File: src/rtl/pc_sequencer_pkg.sv
// Shared opcode constants, sequencer state encoding and link-register helper
// for the miniRV program-counter sequencer.
package pc_pkg;

   localparam logic [6:0] OP_JAL    = 7'b1101111;
   localparam logic [6:0] OP_JALR   = 7'b1100111;
   localparam logic [6:0] OP_BRANCH = 7'b1100011;

   typedef enum logic {
      RUN   = 1'b0,
      FAULT = 1'b1
   } state_t;

   // x1 (ra) and x5 (t0) are the calling-convention link registers
   function automatic logic is_link(logic [4:0] r);
      return (r == 5'd1) || (r == 5'd5);
   endfunction

endpackage

File: src/rtl/pc_sequencer_if.sv
// Decode/execute-side bundle for the PC sequencer: control-flow inputs from
// the pipeline and PC, link and prediction status back to it.
interface pc_sequencer_if #(
   parameter int XLEN  = 32,
   parameter int CNT_W = 16
);
   logic             stall;
   logic [6:0]       opcode;
   logic [4:0]       rd;
   logic [4:0]       rs1;
   logic [XLEN-1:0]  imm;
   logic [XLEN-1:0]  rs1_val;
   logic             branch_taken;
   logic             trap;
   logic [XLEN-1:0]  trap_vector;
   logic [XLEN-1:0]  pc_out;
   logic [XLEN-1:0]  link_value;
   logic             fault;
   logic             ret_mispredict;
   logic [CNT_W-1:0] mispredict_cnt;

   modport master (
      output stall, opcode, rd, rs1, imm, rs1_val, branch_taken, trap, trap_vector,
      input  pc_out, link_value, fault, ret_mispredict, mispredict_cnt
   );

   modport slave (
      input  stall, opcode, rd, rs1, imm, rs1_val, branch_taken, trap, trap_vector,
      output pc_out, link_value, fault, ret_mispredict, mispredict_cnt
   );
endinterface

File: src/rtl/pc_ras.sv
// Circular return-address stack. A simultaneous push and pop on a non-empty
// stack replaces the top entry in place, leaving the depth unchanged.
module pc_ras #(
   parameter int XLEN      = 32,
   parameter int RAS_DEPTH = 4
) (
   input  logic            clk,
   input  logic            rst_n,
   input  logic            push,
   input  logic            pop,
   input  logic [XLEN-1:0] push_data,
   output logic [XLEN-1:0] top_data,
   output logic            empty
);
   localparam int PTR_W = (RAS_DEPTH > 1) ? $clog2(RAS_DEPTH) : 1;
   localparam int CW    = $clog2(RAS_DEPTH + 1);
   localparam logic [CW-1:0] FULL = CW'(RAS_DEPTH);

   logic [XLEN-1:0]  r_mem [RAS_DEPTH];
   logic [PTR_W-1:0] r_top;
   logic [CW-1:0]    r_count;

   logic             w_replace;
   logic             w_push;
   logic             w_pop;
   logic [PTR_W-1:0] w_wr_ptr;

   assign empty     = (r_count == '0);
   assign top_data  = r_mem[r_top];
   assign w_replace = push && pop && !empty;
   assign w_push    = push && !w_replace;
   assign w_pop     = pop && !push && !empty;
   assign w_wr_ptr  = w_replace ? r_top : r_top + PTR_W'(1);

   // Entries need no reset; only pointer and count define what is valid
   always_ff @(posedge clk) begin
      if (w_push || w_replace) begin
         r_mem[w_wr_ptr] <= push_data;
      end
   end

   always_ff @(posedge clk or negedge rst_n) begin
      if (!rst_n) begin
         r_top   <= '0;
         r_count <= '0;
      end else if (w_push) begin
         r_top <= r_top + PTR_W'(1);
         if (r_count != FULL) begin
            r_count <= r_count + CW'(1);
         end
      end else if (w_pop) begin
         r_top   <= r_top - PTR_W'(1);
         r_count <= r_count - CW'(1);
      end
   end

endmodule

File: src/rtl/pc_sequencer.sv
// Fetch-boundary PC sequencer: sequential/JAL/JALR/branch/trap redirects,
// stall hold, misaligned-target fault and RAS-based return checking.
module pc_sequencer
   import pc_pkg::*;
#(
   parameter int              XLEN         = 32,
   parameter logic [XLEN-1:0] RESET_VECTOR = '0,
   parameter int              RAS_DEPTH    = 4,
   parameter int              CNT_W        = 16
) (
   input  logic          clk,
   input  logic          rst_n,
   pc_sequencer_if.slave bus
);
   state_t           r_state;
   state_t           w_state_next;
   logic [XLEN-1:0]  r_pc;
   logic [XLEN-1:0]  w_pc_next;
   logic             r_misp;
   logic             w_misp_next;
   logic [CNT_W-1:0] r_cnt;
   logic [CNT_W-1:0] w_cnt_next;

   logic [XLEN-1:0]  w_link;
   logic [XLEN-1:0]  w_jalr_sum;
   logic [XLEN-1:0]  w_target;
   logic [XLEN-1:0]  w_top_data;
   logic             w_empty;
   logic             w_push;
   logic             w_pop;
   logic             w_rd_link;
   logic             w_rs1_link;

   assign w_link     = r_pc + XLEN'(4);
   assign w_jalr_sum = bus.rs1_val + bus.imm;
   assign w_rd_link  = is_link(bus.rd);
   assign w_rs1_link = is_link(bus.rs1);

   always_comb begin
      w_target = w_link;
      case (bus.opcode)
         OP_JALR:   w_target = {w_jalr_sum[XLEN-1:1], 1'b0};
         OP_JAL:    w_target = r_pc + bus.imm;
         OP_BRANCH: w_target = bus.branch_taken ? (r_pc + bus.imm) : w_link;
         default:   w_target = w_link;
      endcase
   end

   always_comb begin
      w_state_next = r_state;
      w_pc_next    = r_pc;
      w_misp_next  = 1'b0;
      w_cnt_next   = r_cnt;
      w_push       = 1'b0;
      w_pop        = 1'b0;
      if (bus.trap) begin
         w_pc_next    = {bus.trap_vector[XLEN-1:2], 2'b00};
         w_state_next = RUN;
      end else if (r_state == FAULT) begin
         w_state_next = FAULT;
      end else if (bus.stall) begin
         w_state_next = RUN;
      end else if (w_target[1:0] != 2'b00) begin
         w_state_next = FAULT;
      end else begin
         w_pc_next = w_target;
         if (bus.opcode == OP_JAL) begin
            w_push = w_rd_link;
         end else if (bus.opcode == OP_JALR) begin
            // Same link register in rd and rs1 is a call, not a coroutine swap
            w_push = w_rd_link;
            w_pop  = w_rs1_link && !(w_rd_link && (bus.rd == bus.rs1));
         end
         if (w_pop && !w_empty) begin
            w_misp_next = (w_top_data != w_target);
            if (w_misp_next && (r_cnt != {CNT_W{1'b1}})) begin
               w_cnt_next = r_cnt + CNT_W'(1);
            end
         end
      end
   end

   always_ff @(posedge clk or negedge rst_n) begin
      if (!rst_n) begin
         r_state <= RUN;
         r_pc    <= RESET_VECTOR;
         r_misp  <= 1'b0;
         r_cnt   <= '0;
      end else begin
         r_state <= w_state_next;
         r_pc    <= w_pc_next;
         r_misp  <= w_misp_next;
         r_cnt   <= w_cnt_next;
      end
   end

   pc_ras #(
      .XLEN      (XLEN),
      .RAS_DEPTH (RAS_DEPTH)
   ) u_ras (
      .clk       (clk),
      .rst_n     (rst_n),
      .push      (w_push),
      .pop       (w_pop),
      .push_data (w_link),
      .top_data  (w_top_data),
      .empty     (w_empty)
   );

   assign bus.pc_out         = r_pc;
   assign bus.link_value     = w_link;
   assign bus.fault          = (r_state == FAULT);
   assign bus.ret_mispredict = r_misp;
   assign bus.mispredict_cnt = r_cnt;

endmodule

File: src/flat_wrapper.sv
// flat-port wrapper written by rule: the top's interface ports become plain ports
module pc_sequencer_flat import pc_pkg::*;
#(
   parameter int              XLEN         = 32,
   parameter logic [XLEN-1:0] RESET_VECTOR = '0,
   parameter int              RAS_DEPTH    = 4,
   parameter int              CNT_W        = 16
)
  (clk, rst_n, bus_stall, bus_opcode, bus_rd, bus_rs1, bus_imm, bus_rs1_val, bus_branch_taken, bus_trap, bus_trap_vector, bus_pc_out, bus_link_value, bus_fault, bus_ret_mispredict, bus_mispredict_cnt);
  pc_sequencer_if #(.XLEN(XLEN), .CNT_W(CNT_W)) bus_i ();
  input  logic clk;
  input  logic rst_n;
  input wire logic [$bits(bus_i.stall)-1:0] bus_stall;
  input wire logic [$bits(bus_i.opcode)-1:0] bus_opcode;
  input wire logic [$bits(bus_i.rd)-1:0] bus_rd;
  input wire logic [$bits(bus_i.rs1)-1:0] bus_rs1;
  input wire logic [$bits(bus_i.imm)-1:0] bus_imm;
  input wire logic [$bits(bus_i.rs1_val)-1:0] bus_rs1_val;
  input wire logic [$bits(bus_i.branch_taken)-1:0] bus_branch_taken;
  input wire logic [$bits(bus_i.trap)-1:0] bus_trap;
  input wire logic [$bits(bus_i.trap_vector)-1:0] bus_trap_vector;
  output wire logic [$bits(bus_i.pc_out)-1:0] bus_pc_out;
  output wire logic [$bits(bus_i.link_value)-1:0] bus_link_value;
  output wire logic [$bits(bus_i.fault)-1:0] bus_fault;
  output wire logic [$bits(bus_i.ret_mispredict)-1:0] bus_ret_mispredict;
  output wire logic [$bits(bus_i.mispredict_cnt)-1:0] bus_mispredict_cnt;
  assign bus_i.stall = bus_stall;
  assign bus_i.opcode = bus_opcode;
  assign bus_i.rd = bus_rd;
  assign bus_i.rs1 = bus_rs1;
  assign bus_i.imm = bus_imm;
  assign bus_i.rs1_val = bus_rs1_val;
  assign bus_i.branch_taken = bus_branch_taken;
  assign bus_i.trap = bus_trap;
  assign bus_i.trap_vector = bus_trap_vector;
  assign bus_pc_out = bus_i.pc_out;
  assign bus_link_value = bus_i.link_value;
  assign bus_fault = bus_i.fault;
  assign bus_ret_mispredict = bus_i.ret_mispredict;
  assign bus_mispredict_cnt = bus_i.mispredict_cnt;
  pc_sequencer #(.XLEN(XLEN), .RESET_VECTOR(RESET_VECTOR), .RAS_DEPTH(RAS_DEPTH), .CNT_W(CNT_W)) u_core (.clk(clk), .rst_n(rst_n), .bus(bus_i));
endmodule
File: config.mk
export PLATFORM = ihp-sg13g2
export DESIGN_NAME = pc_sequencer_flat
export DESIGN_NICKNAME = d
export VERILOG_FILES = /design/src/rtl/pc_sequencer_pkg.sv /design/src/rtl/pc_sequencer_if.sv /design/src/rtl/pc_ras.sv /design/src/rtl/pc_sequencer.sv /design/src/flat_wrapper.sv
export SDC_FILE = /design/constraint.sdc
export NUM_CORES = 1
export LEC_CHECK = 0
export BUFFER_PORTS_ARGS = -buffer_cell sg13g2_buf_4
export CAP_MARGIN = 20
export CORE_MARGIN = 20
export CORE_UTILIZATION = 55
export CTS_CLUSTER_SIZE = 6
export DETAILED_ROUTE_END_ITERATION = 6
export MAX_ROUTING_LAYER = Metal4
export PLACE_DENSITY = 0.73
export SLEW_MARGIN = 20
export SYNTH_ARGS = -nofsm -noshare
export SYNTH_HDL_FRONTEND = slang
export SYNTH_SLANG_ARGS = --single-unit
File: constraint.sdc
create_clock -name clk -period 4.6 [get_ports clk]
set_input_delay 0.46 -clock clk [delete_from_list [all_inputs] [get_ports clk]]
set_output_delay 0.46 -clock clk [all_outputs]
set_load 0.05 [all_outputs]
File: ihp-sg13g2_excerpts/config.mk
# From ihp-sg13g2/config.mk (excerpt)
# The design's config.mk overrides what is set with ?=.
export DONT_USE_CELLS += \
sg13g2_lgcp_1 \
sg13g2_sighold \
sg13g2_slgcp_1 \
sg13g2_dfrbp_2
export MIN_ROUTING_LAYER    ?= Metal2
export MAX_ROUTING_LAYER    ?= Metal5
File: ihp-sg13g2_excerpts/tech.lef
# From ihp-sg13g2/lef/sg13g2_tech.lef (excerpt)
LAYER Metal1
  TYPE ROUTING ;
  DIRECTION HORIZONTAL ;
  PITCH 0.42 ;
  WIDTH 0.16 ;
END Metal1
LAYER Metal2
  TYPE ROUTING ;
  DIRECTION VERTICAL ;
  PITCH 0.48 ;
  WIDTH 0.20 ;
END Metal2
LAYER Metal3
  TYPE ROUTING ;
  DIRECTION HORIZONTAL ;
  PITCH 0.42 ;
  WIDTH 0.20 ;
END Metal3
LAYER Metal4
  TYPE ROUTING ;
  DIRECTION VERTICAL ;
  PITCH 0.48 ;
  WIDTH 0.20 ;
END Metal4
LAYER Metal5
  TYPE ROUTING ;
  DIRECTION HORIZONTAL ;
  PITCH 0.42 ;
  WIDTH 0.20 ;
END Metal5
# From ihp-sg13g2/lef/sg13g2_stdcell.lef (excerpt)
SITE CoreSite
  CLASS CORE ;
  SIZE 0.48 BY 3.78 ;
END CoreSite
File: ihp-sg13g2_excerpts/setRC.tcl
# From ihp-sg13g2/setRC.tcl (excerpt)
# kohm/um and pF/um, for estimates until the routed wires are extracted.
set_layer_rc -layer Metal2 -resistance 2.53519E-03 -capacitance 1.69121E-04
set_layer_rc -layer Metal3 -resistance 1.54329E-03 -capacitance 1.82832E-04
set_layer_rc -layer Metal4 -resistance 6.31424E-04 -capacitance 1.66454E-04
set_layer_rc -layer Metal5 -resistance 6.84051E-04 -capacitance 8.57431E-05
set_wire_rc -signal -resistance 2.07259E-03 -capacitance 1.73072E-04
set_wire_rc -clock -resistance 2.48603E-03 -capacitance 1.44812E-04
File: ihp-sg13g2_excerpts/cells.lib
/* An excerpt, not the whole library; the values are those that the flow read. Cells: for some kinds
   of gate, the type with the most instances after synthesis (run 1). Some cells of the worst setup
   path after synthesis (run 1) are included. Some of that path's arcs have their delay table, in
   full. Other cells, attributes and tables are omitted. */
/* ihp-sg13g2/lib/sg13g2_stdcell_typ_1p20V_25C.lib */
library (sg13g2_stdcell_typ_1p20V_25C) {
  delay_model : table_lookup;
  capacitive_load_unit (1,pf);
  leakage_power_unit : "1pW";
  time_unit : "1ns";
  voltage_unit : "1V";
  nom_temperature : 25;
  nom_voltage : 1.2;
  operating_conditions (sg13g2_stdcell_typ_1p20V_25C) {
    process : 1;
    temperature : 25;
    voltage : 1.2;
  }
  lu_table_template (TIMING_DELAY_7x7ds1) {
    variable_1 : input_net_transition;
    variable_2 : total_output_net_capacitance;
  }
  cell (sg13g2_a21oi_1) {
    area : 9.072;
    cell_leakage_power : 114.477;
    pin (Y) {
      direction : "output";
      function : "!((A1*A2)+B1)";
    }
    pin (A1) {
      direction : "input";
      capacitance : 0.00301392;
    }
    pin (A2) {
      direction : "input";
      capacitance : 0.00304949;
    }
    pin (B1) {
      direction : "input";
      capacitance : 0.00287829;
    }
  }
  cell (sg13g2_and4_1) {
    area : 14.5152;
    pin (X) {
      direction : "output";
      function : "(A*B*C*D)";
      timing () {
        related_pin : "D";
        timing_sense : positive_unate;
        timing_type : combinational;
        cell_rise (TIMING_DELAY_7x7ds1) {
          index_1 ("0.0186, 0.0966, 0.174, 0.3294, 0.6408, 1.263, 2.5074");
          index_2 ("0.001, 0.0234, 0.039, 0.0648, 0.108, 0.18, 0.3");
          values ( \
            "0.139669, 0.222515, 0.268042, 0.340424, 0.460277, 0.659686, 0.992166", \
            "0.167619, 0.250848, 0.296248, 0.368772, 0.488779, 0.688332, 1.02136", \
            "0.188147, 0.272422, 0.317811, 0.390374, 0.51056, 0.710065, 1.04319", \
            "0.219707, 0.306693, 0.352879, 0.425586, 0.545731, 0.74549, 1.07782", \
            "0.266848, 0.358678, 0.406037, 0.478739, 0.599117, 0.799065, 1.13135", \
            "0.328531, 0.433812, 0.482444, 0.556144, 0.67682, 0.876498, 1.209", \
            "0.406744, 0.535035, 0.590055, 0.667628, 0.790693, 0.991839, 1.32368" \
          );
        }
      }
    }
    pin (A) {
      direction : "input";
      capacitance : 0.00236977;
    }
    pin (B) {
      direction : "input";
      capacitance : 0.00249579;
    }
    pin (C) {
      direction : "input";
      capacitance : 0.00249119;
    }
    pin (D) {
      direction : "input";
      capacitance : 0.00249915;
    }
  }
  cell (sg13g2_dfrbpq_1) {
    area : 48.9888;
    cell_leakage_power : 510.516;
    pin (Q) {
      direction : "output";
      function : "IQ";
    }
    pin (CLK) {
      direction : "input";
      capacitance : 0.00276968;
    }
    pin (D) {
      direction : "input";
      capacitance : 0.00141962;
    }
    pin (RESET_B) {
      direction : "input";
      capacitance : 0.00508666;
    }
    ff (IQ,IQN) {
      clear : "RESET_B'";
      clocked_on : "CLK";
      next_state : "D";
    }
  }
  cell (sg13g2_nor2_1) {
    area : 7.2576;
    cell_leakage_power : 82.9235;
    pin (Y) {
      direction : "output";
      function : "!(A+B)";
    }
    pin (A) {
      direction : "input";
      capacitance : 0.00304068;
    }
    pin (B) {
      direction : "input";
      capacitance : 0.00291906;
    }
  }
  cell (sg13g2_nor3_2) {
    area : 16.3296;
    pin (Y) {
      direction : "output";
      function : "!(A+B+C)";
      timing () {
        related_pin : "B";
        timing_sense : negative_unate;
        timing_type : combinational;
        cell_rise (TIMING_DELAY_7x7ds1) {
          index_1 ("0.0186, 0.0966, 0.174, 0.3294, 0.6408, 1.263, 2.5074");
          index_2 ("0.001, 0.0468, 0.078, 0.1296, 0.216, 0.36, 0.6");
          values ( \
            "0.0646975, 0.269395, 0.406645, 0.633352, 1.01275, 1.64505, 2.69874", \
            "0.0892436, 0.298488, 0.43628, 0.663492, 1.04352, 1.67575, 2.72967", \
            "0.103805, 0.324675, 0.46273, 0.689967, 1.07028, 1.70316, 2.75697", \
            "0.121817, 0.374676, 0.516109, 0.744561, 1.12484, 1.75806, 2.81241", \
            "0.144463, 0.459076, 0.61494, 0.853322, 1.23753, 1.87139, 2.92623", \
            "0.178861, 0.584793, 0.771326, 1.04058, 1.44919, 2.09473, 3.1501", \
            "0.233236, 0.762208, 1.00207, 1.33103, 1.8054, 2.50736, 3.5984" \
          );
        }
      }
    }
    pin (A) {
      direction : "input";
      capacitance : 0.00575969;
    }
    pin (B) {
      direction : "input";
      capacitance : 0.0057518;
    }
    pin (C) {
      direction : "input";
      capacitance : 0.00557185;
    }
  }
}
* After elaboration in Yosys (flattened, before gate mapping)
Memory sizes are Yosys's and may differ from the RTL's.
Index checks and enable logic that the tools add are counted.
** Storage, ports and cells
- Input port bits :: 118
- Word-level logic and storage cells :: 95
- Bits in writable memories :: 128
- Flip-flop bits (word level) :: 55
- Output and inout port bits :: 82
- Memory bits (read-only) :: 0
- Memories kept :: 1
- Latch bits :: 0
** Operators by class
- Shifts and indexed selects :: 0
- Divide/modulo/power cells :: 0
- Order comparisons :: 0
- Muxes and demuxes :: 39
- Multipliers :: 0
- Reduce and logical (&&, ||, !) cells :: 22
- Equality and inequality tests :: 15
- $add $sub $neg :: 8
- Bitwise logic cells :: 4
** Memories
- u_core.u_ras.r_mem :: depth 4, width 32, read ports 1, clocked after memory_dff 0, wr ports 1, line pc_ras.sv:19 : logic [XLEN-1:0] r_mem [RAS_DEPTH];
** Operators with widths (number)
- $mux W32 :: 5
- $pmux W32 S3 :: 1
- $add A32 B32 Y32 :: 2
- $add A32 B3 Y32 const B :: 1
- $ne A32 B32 Y1 :: 1
- $mux W1 :: 27
- $eq A7 B7 Y1 const B :: 3
- $add A16 B1 Y16 const B :: 1
- $ne A16 B16 Y1 const B :: 1
- $eq A5 B1 Y1 const B :: 2
- $eq A5 B3 Y1 const B :: 2
- $logic_and A1 B1 Y1 :: 9
- $mux W3 :: 3
- $mux W2 :: 3
- $reduce_and A6 Y1 :: 1
- $eq A5 B5 Y1 :: 1
- $logic_not A1 Y1 :: 4
- $ne A2 B1 Y1 const B :: 2
- $ne A2 B2 Y1 const B :: 2
- $not A1 Y1 :: 4
- $reduce_bool A2 Y1 :: 2
- $add A3 B1 Y3 const B :: 1
- $logic_not A3 Y1 :: 1
- $logic_or A1 B1 Y1 :: 3
- 6 further kinds :: 6

* Logic depth before layout (Yosys ltp)
Gate-level depths: netlist (run 1).
- Word-level depth :: 22
- Gate-level depth with buffers :: 22

* Modules after synthesis
A second synthesis (run 1) with hierarchy kept.
** Second synthesis, totals
- Cells, all modules :: 1896
- Area, all modules :: 28728.0 um^2
** By module, submodules not included
- pc_sequencer :: cells each 1521, seq. area each 2449.4 um^2, times used 1, area each 17783.6 um^2
- pc_ras :: cells each 375, seq. area each 6515.5 um^2, times used 1, area each 10944.5 um^2

* Worst setup path after synthesis (run 1)
No wires, ideal clock.
- Path type :: reg2reg
- Start :: reg u_core.r_pc[5], in the netlist u_core.bus.pc_out[5]
- End :: reg u_core.r_cnt[7], in the netlist u_core.bus.mispredict_cnt[7]
- Data arrival time :: 2873 ps
- Path buffers :: 4
- Setup slack :: 1595 ps
- Stages on the path, launching flop included :: 21
- Path through :: dfrbpq_1 > buf_8 > nand4_1 > buf_8 > nor3_2 > buf_8 > and4_1 > xnor2_1 > inv_1 > a221oi_1 > o21ai_1 > nor4_2 > xnor2_1 > or2_1 > nor4_1 > and4_1 > and4_1 > a21oi_2 > buf_8 > nand3_1 > xnor2_1
** On the way
- Cells in the longest elaborated chain, start to end :: 6
- Elaborated cells between the ends (all ways) :: 7
** RTL lines
- from (decl) :: line pc_sequencer.sv:17 : logic [XLEN-1:0] r_pc;
- from (signal assigned) :: line pc_sequencer.sv:91 : r_pc <= w_pc_next;
- $add A32 B3 Y32 (*) :: line pc_sequencer.sv:34 : assign w_link = r_pc + XLEN'(4);
- net bus_link_value[14] :: line flat_wrapper.sv:23 : output wire logic [$bits(bus_i.link_value)-1:0] bus_link_value;
- $mux W32 :: line pc_sequencer.sv:44 : OP_BRANCH: w_target = bus.branch_taken ? (r_pc + bus.imm) : w_link;
- $pmux W32 S3 (*) :: line pc_sequencer.sv:41 : case (bus.opcode)
- $ne A32 B32 Y1 (*) :: line pc_sequencer.sv:75 : w_misp_next = (w_top_data != w_target);
- $logic_and A1 B1 Y1 (*) :: line pc_sequencer.sv:76 : if (w_misp_next && (r_cnt != {CNT_W{1'b1}})) begin
- $reduce_and A6 Y1 (no source line) (*)
- to (signal assigned) :: line pc_sequencer.sv:93 : r_cnt <= w_cnt_next;
- to (decl) :: line pc_sequencer.sv:21 : logic [CNT_W-1:0] r_cnt;
Mark *: on every way through the listed nets, which the timed path passes. The rest lies on a longest branch.
A chain may end at the register's enable or synchronous reset.

* Worst setup path after layout (run 1)
- Start :: in bus_imm[1]
- End :: reg u_core.r_cnt[14], in the netlist u_core.bus.mispredict_cnt[14]
** On the way
- Cells in the longest elaborated chain, start to end :: 6
- Elaborated cells between the ends (all ways) :: 9
** RTL lines
- from (decl) :: line flat_wrapper.sv:17 : input wire logic [$bits(bus_i.imm)-1:0] bus_imm;
- $add A32 B32 Y32 :: line pc_sequencer.sv:43, pc_sequencer.sv:44
- $mux W32 :: line pc_sequencer.sv:44
- $pmux W32 S3 (*) :: line pc_sequencer.sv:41
- $ne A32 B32 Y1 / $reduce_bool A2 Y1 (equally long branches) :: line pc_sequencer.sv:75, pc_sequencer.sv:63
- $logic_and A1 B1 Y1 / $not A1 Y1 (equally long branches)
- $reduce_and A6 Y1 (no source line) (*)
Every way passes the cells marked *; elsewhere a longest branch is shown, timed or not.

* The excerpt's cells in the synthesized netlist (run 1)
** Instances and area
- nor2_1 :: number 224, total area 1625.7 um^2
- a21oi_1 :: number 200, total area 1814.4 um^2
- dfrbpq_1 :: number 183, total area 8965.0 um^2
- and4_1 :: number 21, total area 304.8 um^2
- nor3_2 :: number 4, total area 65.3 um^2
- other types (38) :: number 1481, total area 16467.8 um^2
- total :: number 2113, total area 29243.0 um^2

* Cell delays on the worst setup path before layout (run 1)
No wires, ideal clock.
** Start of the path
- Path type :: reg2reg
- Launch clock arrival :: 0.0000 ns
** Arcs
- dfrbpq_1 :: timing arc CLK->Q, edges rise->rise, input transition 0.0000 ns, output load 0.0587 pF, arc delay 0.3107 ns
- buf_8 :: timing arc A->X, edges rise->rise, input transition 0.2446 ns, output load 0.0343 pF, arc delay 0.1484 ns
- nand4_1 :: timing arc D->Y, edges rise->fall, input transition 0.0404 ns, output load 0.0084 pF, arc delay 0.1494 ns
- buf_8 :: timing arc A->X, edges fall->fall, input transition 0.1571 ns, output load 0.0251 pF, arc delay 0.1284 ns
- nor3_2 :: timing arc B->Y, edges fall->rise, input transition 0.0304 ns, output load 0.0087 pF, arc delay 0.1030 ns
- buf_8 :: timing arc A->X, edges rise->rise, input transition 0.1139 ns, output load 0.0245 pF, arc delay 0.1086 ns
- and4_1 :: timing arc D->X, edges rise->rise, input transition 0.0300 ns, output load 0.0051 pF, arc delay 0.1590 ns
- xnor2_1 :: timing arc B->Y, edges rise->rise, input transition 0.0474 ns, output load 0.0153 pF, arc delay 0.1446 ns
- inv_1 :: timing arc A->Y, edges rise->fall, input transition 0.1571 ns, output load 0.0530 pF, arc delay 0.2212 ns
- a221oi_1 :: timing arc A1->Y, edges fall->rise, input transition 0.1829 ns, output load 0.0033 pF, arc delay 0.1776 ns
- o21ai_1 :: timing arc B1->Y, edges rise->fall, input transition 0.1133 ns, output load 0.0058 pF, arc delay 0.0792 ns
- nor4_2 :: timing arc A->Y, edges fall->rise, input transition 0.0617 ns, output load 0.0087 pF, arc delay 0.1714 ns
- xnor2_1 :: timing arc A->Y, edges rise->fall, input transition 0.1363 ns, output load 0.0055 pF, arc delay 0.1091 ns
- or2_1 :: timing arc A->X, edges fall->fall, input transition 0.0630 ns, output load 0.0030 pF, arc delay 0.1153 ns
- nor4_1 :: timing arc B->Y, edges fall->rise, input transition 0.0288 ns, output load 0.0024 pF, arc delay 0.1304 ns
- and4_1 :: timing arc A->X, edges rise->rise, input transition 0.1065 ns, output load 0.0025 pF, arc delay 0.1527 ns
- and4_1 :: timing arc B->X, edges rise->rise, input transition 0.0381 ns, output load 0.0058 pF, arc delay 0.1526 ns
- a21oi_2 :: timing arc A1->Y, edges rise->fall, input transition 0.0498 ns, output load 0.0200 pF, arc delay 0.0900 ns
- buf_8 :: timing arc A->X, edges fall->fall, input transition 0.0800 ns, output load 0.0270 pF, arc delay 0.1016 ns
- nand3_1 :: timing arc A->Y, edges fall->rise, input transition 0.0277 ns, output load 0.0051 pF, arc delay 0.0405 ns
- xnor2_1 :: timing arc B->Y, edges rise->rise, input transition 0.0438 ns, output load 0.0014 pF, arc delay 0.0797 ns
** At the end point
- Data arrival time :: 2.8734 ns
- Required time :: 4.4680 ns
- Setup slack :: 1.5946 ns

==> flow_summary.toml, run 1 <==
[synthesis]
syn-cell-area_um2 = 29200
synth_cell_types = 43
dominantRegCellSynth = "sg13g2_dfrbpq_1"
avgSynthCellArea_um2 = 13.8
ys_seq_elements = 183
synth_sequential_area_ratio = 0.307
synthCells = 2113
synth-warning-count = 1

[global_route]
first_global_vias = 15538
antenna_found_initial = 0
grt-ovfl-total = 0
grt_max_degree = 17
grt_first_pass_wirelength_um = 109000
gr-usage-all-layers = 0.174

[cells_and_area]
n_antenna_cell = 0
design_area_um2 = 32900
layout_overhead_on_the_synthesized_area_pct = 12.6
final_stage_net_count = 2513
layout_commonest_cell = "sg13g2_nor2_1"
most_frequent_cells_in_the_layout = "sg13g2_nor2_1, sg13g2_a21oi_1, sg13g2_buf_4"
drive_gt1_frac = 0.117

[die]
dieArea_um2 = 73200
n_tap_cell = 0
die-height_um = 271
core.rowCount = 60
die-width_um = 271
floorplan.core_area_um2 = 52300
boundaryPins = 200
initial_utilization = 0.560

[clock_tree]
tritoncts = "built"
root_buffer = "sg13g2_buf_8"
post_cts.repair.setup_buffers = 0
post_cts_hold_buffer_count = 0
cts.sinks = 183
cts_resized = 0
clk_pin_slew_ns = 0.03
insertion_delay_ns = 0.38
cts_buffer_depth = 3
cts_buffers = 49
htree_num_levels = 5

[critical_path]
critical_path.max_fanout = 8
r2r.worst_path.cells = 16
timing.critical_path.to_type = "flop"
setup.worst_path.start_class = "input pin"
timing.setup.critical_path_class = "in -> reg"
reg_to_reg_setup_timing_slack_ns = 0.94
timing.critical_path.arrival_ns = 3.94
crit_required_ns = 4.86
worst_r2r_endpoint = "u_core.bus.mispredict_cnt[2]"
regToRegStartpoint = "u_core.bus.pc_out[6]"

[pwr]
internal-power_w = 0.00358
netSwitchingFraction = 0.250
vdd_drop_max_mv = 2.20
power.clock.fraction = 0.330
power_per_cell_area_nw_per_um2 = 145
power.switching_w = 0.00119
power.share.combinational = 0.205
power.share.sequential = 0.464
cellLeakagePower_nw = 1390

[min_path]
worst_hold_startpoint = "bus_trap_vector[25]"
hold-path-cell-count = 3
worst_case_hold_path_end_point = "u_core.bus.pc_out[25]"
worstHoldPathType = "in -> reg"

[timing]
rsz0062_at_grt = "no"
final.setup_skew_ns = 0.0143
worst_slew_margin_rel = 0.756
drv_fanout = 1
setup_violations = 0
post-route-period-util = 0.802
max_freq_mhz = 271
hold_slack_ns = 0.248
fin_tns_setup_ns = 0
timing.final.hold_violations = 0
fin_crit_ns = 3.69
timing_worst_slew_pin_value_ns = 0.611
final-max-slew-violation-count = 0

[place]
port_buffers = 197
gp_congestion = 0.669
hpwl_um = 58400
dpl_cell_area_um2 = 31400

[drt]
drt-pass1-iter-count = 5
ant_nets = 0
initialDrtViolationCount = 1354
dr_total_vias = 16095
routed_via_density = 6.70
postRouteWirelength_um = 71600
routed_wire_length_per_instance_um = 29.8
remaining_drc_errors = 0

[run_status]
status = "finished, violations left"
failed_checks = "fanout limit"

[run]
cap_violations = 0
## cell type report
cell class,instances,area (µm²)
Fill cell,2787,19300
Clock buffer,49,1500
Inverter,96,528
Multi-Input combinational cell,1564,16800
Clock inverter,9,49.0
Tie cell,128,929
Timing Repair Buffer,373,4140
Sequential cell,183,8960
## flip-flops by register name, summed over array words and instances, names as in the netlist
name and cells:
u_core.u_ras.r_top 2, u_core.bus.fault 1, u_core.u_ras.r_mem 128, u_core.bus.mispredict_cnt 16
u_core.u_ras.r_count 3, u_core.bus.pc_out 32, u_core.bus.ret_mispredict 1
## how the worst max path moves through the flow
stage,start,to,slack (ns),depth (start not counted)
6_report,bus_imm[1],u_core.bus.mispredict_cnt[14],0.91,17
5_1_grt,bus_imm[1],u_core.bus.mispredict_cnt[2],0.67,18
4_1_cts,bus_imm[1],u_core.bus.mispredict_cnt[14],0.97,17
3_5_place_dp,bus_imm[1],u_core.bus.mispredict_cnt[14],0.60,17
3_3_place_gp,bus_imm[1],u_core.bus.mispredict_cnt[14],0.67,17
2_1_floorplan,u_core.bus.pc_out[5],u_core.bus.mispredict_cnt[7],1.59,20
## power groups by stage
stage	Sequential, W	Combinational, W	Clock [W]
2_1_floorplan	0.00227	0.000699	0
3_3_place_gp	0.00224	0.000946	0
3_5_place_dp	0.00224	0.000961	0
4_1_cts	0.00222	0.000966	0.00159
5_1_grt	0.00222	0.00106	0.00165
6_report	0.00222	0.000982	0.00158
## critical path, cell delays in order
cell and delay (ns):
sg13g2_buf_4 0.06, sg13g2_buf_1 0.15, sg13g2_nor2_2 0.13, sg13g2_o21ai_1 0.16, sg13g2_a221oi_1 0.38, sg13g2_a21oi_1 0.23, sg13g2_o21ai_1 0.44, sg13g2_nand2_1 0.23
sg13g2_xnor2_1 0.18, sg13g2_a221oi_1 0.33, sg13g2_xor2_1 0.19, sg13g2_and3_1 0.15, sg13g2_nand4_1 0.13, sg13g2_or4_1 0.22, sg13g2_nor4_2 0.19, sg13g2_nand3b_1 0.14
sg13g2_mux2_1 0.17
## kinds of logic after synthesis
kind of cell	Yosys count	share of synthesized area
flip-flops	183	0.307
multiplexers	61	0.0597
AO/OA/AOI/OAI	518	0.180
buffers and inverters	365	0.118
AND/OR/NAND/NOR	824	0.255
XOR/XNOR	161	0.0799
other	1	0.000248
## through the flow
step            util  setup WS (ns)  total power (W)  instances
3_5_place_dp   0.600          0.603          0.00320       2344
2_1_floorplan      -           1.59          0.00297       2240
4_1_cts        0.630          0.972          0.00477       2402
3_3_place_gp   0.600          0.668          0.00318       2344
5_1_grt        0.630          0.673          0.00493       2402
6_report       0.630          0.912          0.00478       2402
## metal layers
layer	part of all wire	wire [µm]	up-vias	GRT usage
Metal2	0.50	36100	7500	0.317
Metal5	0	0	-	-
Metal3	0.43	30900	719	0.192
Metal4	0.064	4590	0	0.00804
Metal1	-	-	7876	-
## cells in the mapped netlist (55+ instances only)
| cell | count | area (µm²) |
|---|---|---|
| sg13g2_nor3_1 | 63 | 572 |
| sg13g2_xor2_1 | 60 | 871 |
| sg13g2_o21ai_1 | 171 | 1550 |
| sg13g2_a21oi_1 | 200 | 1810 |
| sg13g2_nand2_1 | 157 | 1140 |
| sg13g2_nand3_1 | 60 | 544 |
| sg13g2_and2_1 | 55 | 499 |
| sg13g2_buf_1 | 152 | 1100 |
| sg13g2_xnor2_1 | 101 | 1470 |
| sg13g2_inv_1 | 95 | 517 |
| sg13g2_nor2_1 | 224 | 1630 |
| sg13g2_dfrbpq_1 | 183 | 8960 |
| sg13g2_a221oi_1 | 55 | 798 |
| sg13g2_buf_2 | 64 | 581 |
Note: power is estimated with default switching activity, not from simulation.
==> run 2, diff against run 1 <==
--- a/config.mk
+++ b/config.mk
@@ -12,7 +12,7 @@
 export CTS_CLUSTER_SIZE = 6
 export DETAILED_ROUTE_END_ITERATION = 6
 export MAX_ROUTING_LAYER = Metal4
-export PLACE_DENSITY = 0.73
+export PLACE_DENSITY = 0.76
 export SLEW_MARGIN = 20
 export SYNTH_ARGS = -nofsm -noshare
 export SYNTH_HDL_FRONTEND = slang
==> constraint.sdc (replaced) <==
create_clock -name clk -period 3.3 [get_ports clk]
set_input_delay 0.33 -clock clk [delete_from_list [all_inputs] [get_ports clk]]
set_output_delay 0.33 -clock clk [all_outputs]
set_load 0.05 [all_outputs]
==> flow_summary.toml, run 2 (synthesized netlist as in run 1, its figures left out) <==
[drt]
routed_via_density = 6.51
routed_wire_length_per_instance_um = 28.9
dr_total_vias = 16288
initialDrtViolationCount = 1108
ant_nets = 0
remaining_drc_errors = 0
drt-pass1-iter-count = 5
postRouteWirelength_um = 72200

[critical_path]
critical_path.max_fanout = 8
timing.critical_path.arrival_ns = 3.40
setup.worst_path.start_class = "flop"
timing.critical_path.to_type = "flop"
cp-startpoint = "u_core.bus.pc_out[7]"
crit_required_ns = 3.55
timing.setup.critical_path_class = "reg -> reg"
regToRegStartpoint = "u_core.bus.pc_out[7]"

[clock_tree]
clk_pin_slew_ns = 0.03
cts.sinks = 183
cts_buffer_depth = 3
cts_buffers = 49
insertion_delay_ns = 0.38
tritoncts = "built"
htree_num_levels = 5
root_buffer = "sg13g2_buf_8"

[place]
port_buffers = 197
gp_congestion = 0.665
dpl_cell_area_um2 = 32100
post-place-ws_ns = 0.0104
hpwl_um = 59100

[timing]
postLayoutSetupSlackWorst_ns = 0.152
setup_violations = 0
hold_slack_ns = 0.119
fin_crit_ns = 3.15
final-max-slew-violation-count = 0
worst_slew_margin_rel = 0.825
final.setup_skew_ns = 0.0109
max_freq_mhz = 318
timing_worst_slew_pin_value_ns = 0.439
timing.final.hold_violations = 0
post-route-period-util = 0.954
drv_fanout = 1

[pwr]
post_layout_power_w = 0.00671
vdd_drop_max_mv = 5.57
power_per_cell_area_nw_per_um2 = 199
cellLeakagePower_nw = 1360

[die]
die-width_um = 271
core.rowCount = 60
boundaryPins = 200
dieArea_um2 = 73200
initial_utilization = 0.560
n_tap_cell = 0
floorplan.core_area_um2 = 52300
die-height_um = 271

[cells_and_area]
reg_with_most_ffs = "u_core.u_ras.r_mem"
flip_flop_count_of_the_largest_register_all_copies_and_words_added = 128
final_stage_net_count = 2613
area.sequential_um2 = 8960
n_antenna_cell = 0
layout_commonest_cell = "sg13g2_buf_1"
most_frequent_cells_in_the_layout = "sg13g2_buf_1, sg13g2_nor2_1, sg13g2_buf_4"
drive_gt1_frac = 0.125
design_area_um2 = 33800
final_core_utilization = 0.646
layout_overhead_on_the_synthesized_area_pct = 15.5
multiInputGateArea_um2 = 16800
num-fill-cells = 2682

[min_path]
worstHoldPathType = "in -> reg"
worst_hold_startpoint = "bus_trap_vector[7]"

[global_route]
gr-usage-all-layers = 0.174
grt-ovfl-total = 0
first_global_vias = 15963
antenna_found_initial = 0
grt_first_pass_wirelength_um = 110000
grt_max_degree = 17

[run_status]
status = "finished, violations left"
failed_checks = "fanout limit"

[run]
cap_violations = 0
## run 2: layout make-up
type	instances	share of cell area
Tie cell	128	0.0275
Sequential cell	183	0.265
Clock inverter	9	0.00145
Timing Repair Buffer	473	0.147
Inverter	96	0.0156
Multi-Input combinational cell	1564	0.498
Clock buffer	49	0.0445
## run 2: metal layers
metal	GRT usage	vias up	routed length [µm]
Metal5	-	-	0
Metal4	0.00703	0	4450
Metal3	0.197	668	31800
Metal2	0.313	7545	36000
Metal1	-	8075	-
## run 2: worst max-delay path, stage by stage, from the launching register on
cell,delay [ns]
sg13g2_dfrbpq_1,0.22
sg13g2_buf_1,0.19
sg13g2_nor2_1,0.13
sg13g2_a21oi_1,0.14
sg13g2_or2_1,0.14
sg13g2_and2_1,0.14
sg13g2_nand2_1,0.19
sg13g2_a221oi_1,0.22
sg13g2_xor2_1,0.12
sg13g2_a221oi_1,0.27
sg13g2_xor2_1,0.23
sg13g2_nor2b_1,0.14
sg13g2_nand4_1,0.13
sg13g2_or4_1,0.23
sg13g2_nor4_2,0.20
sg13g2_nand3b_1,0.15
sg13g2_mux2_1,0.17
## run 2: path summary, 6_finish.rpt
check	endpoint	slack [ns]	cells after the start
min in group asynchronous	u_core.bus.mispredict_cnt[14]	0.17	1
max reg2reg	u_core.bus.mispredict_cnt[14]	0.15	16
min reg2reg	u_core.u_ras.r_mem[3][26]	0.28	2
max in group asynchronous	u_core.bus.pc_out[13]	2.28	4
min	u_core.bus.pc_out[7]	0.12	3
max	u_core.bus.mispredict_cnt[14]	0.15	16
## run 2: where the power goes
part | switching, W | internal (W)
sequential | 0.0000468 | 0.00305
combinational | 0.000880 | 0.000540
clock | 0.000746 | 0.00145
total | 0.00167 | 0.00503
## run 2: metrics by stage
stage | TNS, ns | instances
3_3_place_gp | 0 | 2427
4_1_cts | 0 | 2485
2_1_floorplan | 0 | 2240
3_5_place_dp | 0 | 2427
5_1_grt | -0.0251 | 2502
6_report | 0 | 2502
## run 2: repair_timing
action,4_1_cts,5_1_grt
setup buffers,0,17
hold buffers,0,0
resized for setup,0,3
setup endpoints to repair,0,17
==> run 3, diff against run 2 <==
--- a/config.mk
+++ b/config.mk
@@ -7,8 +7,11 @@
 export LEC_CHECK = 0
 export BUFFER_PORTS_ARGS = -buffer_cell sg13g2_buf_4
 export CAP_MARGIN = 20
+export CELL_PAD_IN_SITES_DETAIL_PLACEMENT = 0
+export CELL_PAD_IN_SITES_GLOBAL_PLACEMENT = 1
 export CORE_MARGIN = 20
-export CORE_UTILIZATION = 55
+export CORE_UTILIZATION = 43
+export CTS_BUF_LIST = sg13g2_buf_8
 export CTS_CLUSTER_SIZE = 6
 export DETAILED_ROUTE_END_ITERATION = 6
 export MAX_ROUTING_LAYER = Metal4
==> flow_summary.toml, run 3 (synthesized netlist as in run 1, its figures left out) <==
[run_status]
status = "finished, violations left"
failed_checks = "fanout limit"

[global_route]
grt_first_pass_wirelength_um = 113000
gr-usage-all-layers = 0.148
first_global_vias = 16128
grt-ovfl-total = 0
grt_max_degree = 17
antenna_found_initial = 0

[cells_and_area]
num-fill-cells = 3986
n_antenna_cell = 0
most_frequent_cells_in_the_layout = "sg13g2_buf_1, sg13g2_nor2_1, sg13g2_buf_4"
layout_overhead_on_the_synthesized_area_pct = 15.2
finalNonFillerCells = 2535
final_stage_net_count = 2646
multiInputGateArea_um2 = 16800
area.sequential_um2 = 8960
reg_with_most_ffs = "u_core.u_ras.r_mem"
drive_gt1_frac = 0.127
layout_commonest_cell = "sg13g2_buf_1"
flip_flop_count_of_the_largest_register_all_copies_and_words_added = 128

[timing]
setup_violations = 0
hold_slack_ns = 0.177
fin_crit_ns = 3.13
max_freq_mhz = 319
postLayoutSetupSlackWorst_ns = 0.169
rsz0062_at_grt = "no"
post-route-period-util = 0.949
timing_worst_slew_pin_value_ns = 0.524
final.setup_skew_ns = 0.0145
final-max-slew-violation-count = 0
timing.final.hold_violations = 0
drv_fanout = 1
worst_slew_margin_rel = 0.791

[clock_tree]
cts_buffer_depth = 3
insertion_delay_ns = 0.32
tritoncts = "built"
cts_buffers = 49
htree_num_levels = 5
root_buffer = "sg13g2_buf_8"
cts.sinks = 183
clk_pin_slew_ns = 0.04
post_cts_hold_buffer_count = 0

[place]
hpwl_um = 62700
post-place-ws_ns = -0.0357
port_buffers = 197
total_instance_count_after_detailed_placement = 2470
gp_congestion = 0.647

[drt]
remaining_drc_errors = 0
dr_total_vias = 16144
routed_via_density = 6.37
postRouteWirelength_um = 75000
metal4RoutedLength_um = 3110
route.layer.metal2.wl_um = 38400
metal3RoutedLength_um = 33500
drt-pass1-iter-count = 5
routed_wire_length_per_instance_um = 29.6
initialDrtViolationCount = 1009
ant_nets = 0

[pwr]
vdd_drop_max_mv = 7.61
power_per_cell_area_nw_per_um2 = 187
cellLeakagePower_nw = 2240

[critical_path]
crit_required_ns = 3.50
worst-path-buf-inv = 4
critical-path-max-stage-delay_ns = 0.27
critical_path.slowest_cell = "sg13g2_and4_2"
regToRegStartpoint = "u_core.bus.pc_out[5]"
r2r.worst_path.cells = 18
timing.critical_path.max_delay_family = "simple AND/OR/NAND/NOR gates"
worst_r2r_endpoint = "u_core.bus.mispredict_cnt[14]"
crit_path_top_cell_by_count = "sg13g2_nand4_1"
timing.setup.critical_path_class = "reg -> reg"
critical_path.max_fanout = 7
reg_to_reg_setup_timing_slack_ns = 0.17
cells_along_the_critical_path = "nand4_1 -> buf_1 -> nor3_2 -> buf_1 -> and4_2 -> nand4_1 -> nor2_2 -> nand4_1 -> xor2_1 -> inv_4 -> a22oi_1 -> nand4_1 -> a21oi_2 -> nor4_2 -> buf_1 -> nor4_2 -> nand3b_1 -> mux2_1"
timing.critical_path.arrival_ns = 3.33
setup.worst_path.start_class = "flop"
timing.critical_path.to_type = "flop"

[die]
boundaryPins = 200
n_tap_cell = 0
initial_utilization = 0.437
core.rowCount = 68
die-width_um = 301
floorplan.core_area_um2 = 66900
die-height_um = 301
dieArea_um2 = 90500

[min_path]
worst_case_hold_path_end_point = "u_core.bus.pc_out[10]"
hold-path-cell-count = 3
worstHoldPathType = "in -> reg"
worst_hold_startpoint = "bus_trap_vector[10]"

[run]
cap_violations = 0
==> run 3: changes by cell type in the layout (fill, tap and decap cells not counted) <==
cell            before  now
sg13g2_a21oi_1     199  200
sg13g2_a21oi_2       8    7
sg13g2_buf_1       247  268
sg13g2_buf_16       16    0
sg13g2_buf_2        21   32
sg13g2_buf_4       204  203
sg13g2_buf_8        34   52
sg13g2_nor3_1       62   63
sg13g2_nor3_2        5    4
==> run 3: through the flow <==
| step | utilization | instance area (µm²) | total power [W] | TNS [ns] |
|---|---|---|---|---|
| after global routing | 0.504 | 33700 | 0.00655 | 0 |
| after global placement | 0.485 | 32400 | 0.00453 | -0.00205 |
| after CTS | 0.503 | 33600 | 0.00631 | 0 |
| after detailed placement | 0.485 | 32400 | 0.00455 | -0.0357 |
| after floorplan | - | 30200 | 0.00414 | 0 |
| final | 0.504 | 33700 | 0.00631 | 0 |
==> run 3: timing repair <==
item / 4_1_cts / 5_1_grt
setup buffers: 0 / 7
setup endpoints to repair: 0 / 16
resized for setup: 0 / 0
==> run 3: report_power, final <==
| group | switching [W] | total (W) | internal [W] |
|---|---|---|---|
| logic | 0.000895 | 0.00145 | 0.000558 |
| clock network | 0.000669 | 0.00177 | 0.00110 |
| registers | 0.0000462 | 0.00309 | 0.00305 |
==> run 3: layout make-up <==
cell class,count,area share
multi-input combinational,1564,0.499
sequential,183,0.266
timing repair buffer,506,0.156
clock buffer,49,0.0343
tie,128,0.0276
inverter,96,0.0157
clock inverter,9,0.00145
==> run 3: how the worst max path moves through the flow <==
stage	from	end	slack [ns]	depth (start not counted)
2_1_floorplan	u_core.bus.pc_out[5]	u_core.bus.mispredict_cnt[7]	0.29	20
3_3_place_gp	bus_imm[1]	u_core.bus.mispredict_cnt[14]	-0.002	17
3_5_place_dp	bus_imm[1]	u_core.bus.mispredict_cnt[14]	-0.04	17
4_1_cts	u_core.bus.pc_out[9]	u_core.bus.mispredict_cnt[8]	0.10	19
5_1_grt	u_core.bus.pc_out[5]	u_core.bus.mispredict_cnt[14]	0.02	18
6_report	u_core.bus.pc_out[5]	u_core.bus.mispredict_cnt[14]	0.17	18
==> run 3: layer usage <==
| layer | GRT usage | vias up | share of wire |
|---|---|---|---|
| Metal2 | 0.261 | 7507 | 0.51 |
| Metal5 | - | - | 0 |
| Metal3 | 0.174 | 482 | 0.45 |
| Metal4 | 0.00266 | 0 | 0.041 |
| Metal1 | - | 8155 | - |
==> run 3: worst min-delay path, delay by kind of cell <==
kind / cells / cell delay [ns]
and+or+nand+nor: 1 / 0.04
AOI/OAI and AO/OA: 1 / 0.04
buffers and inverters: 1 / 0.06
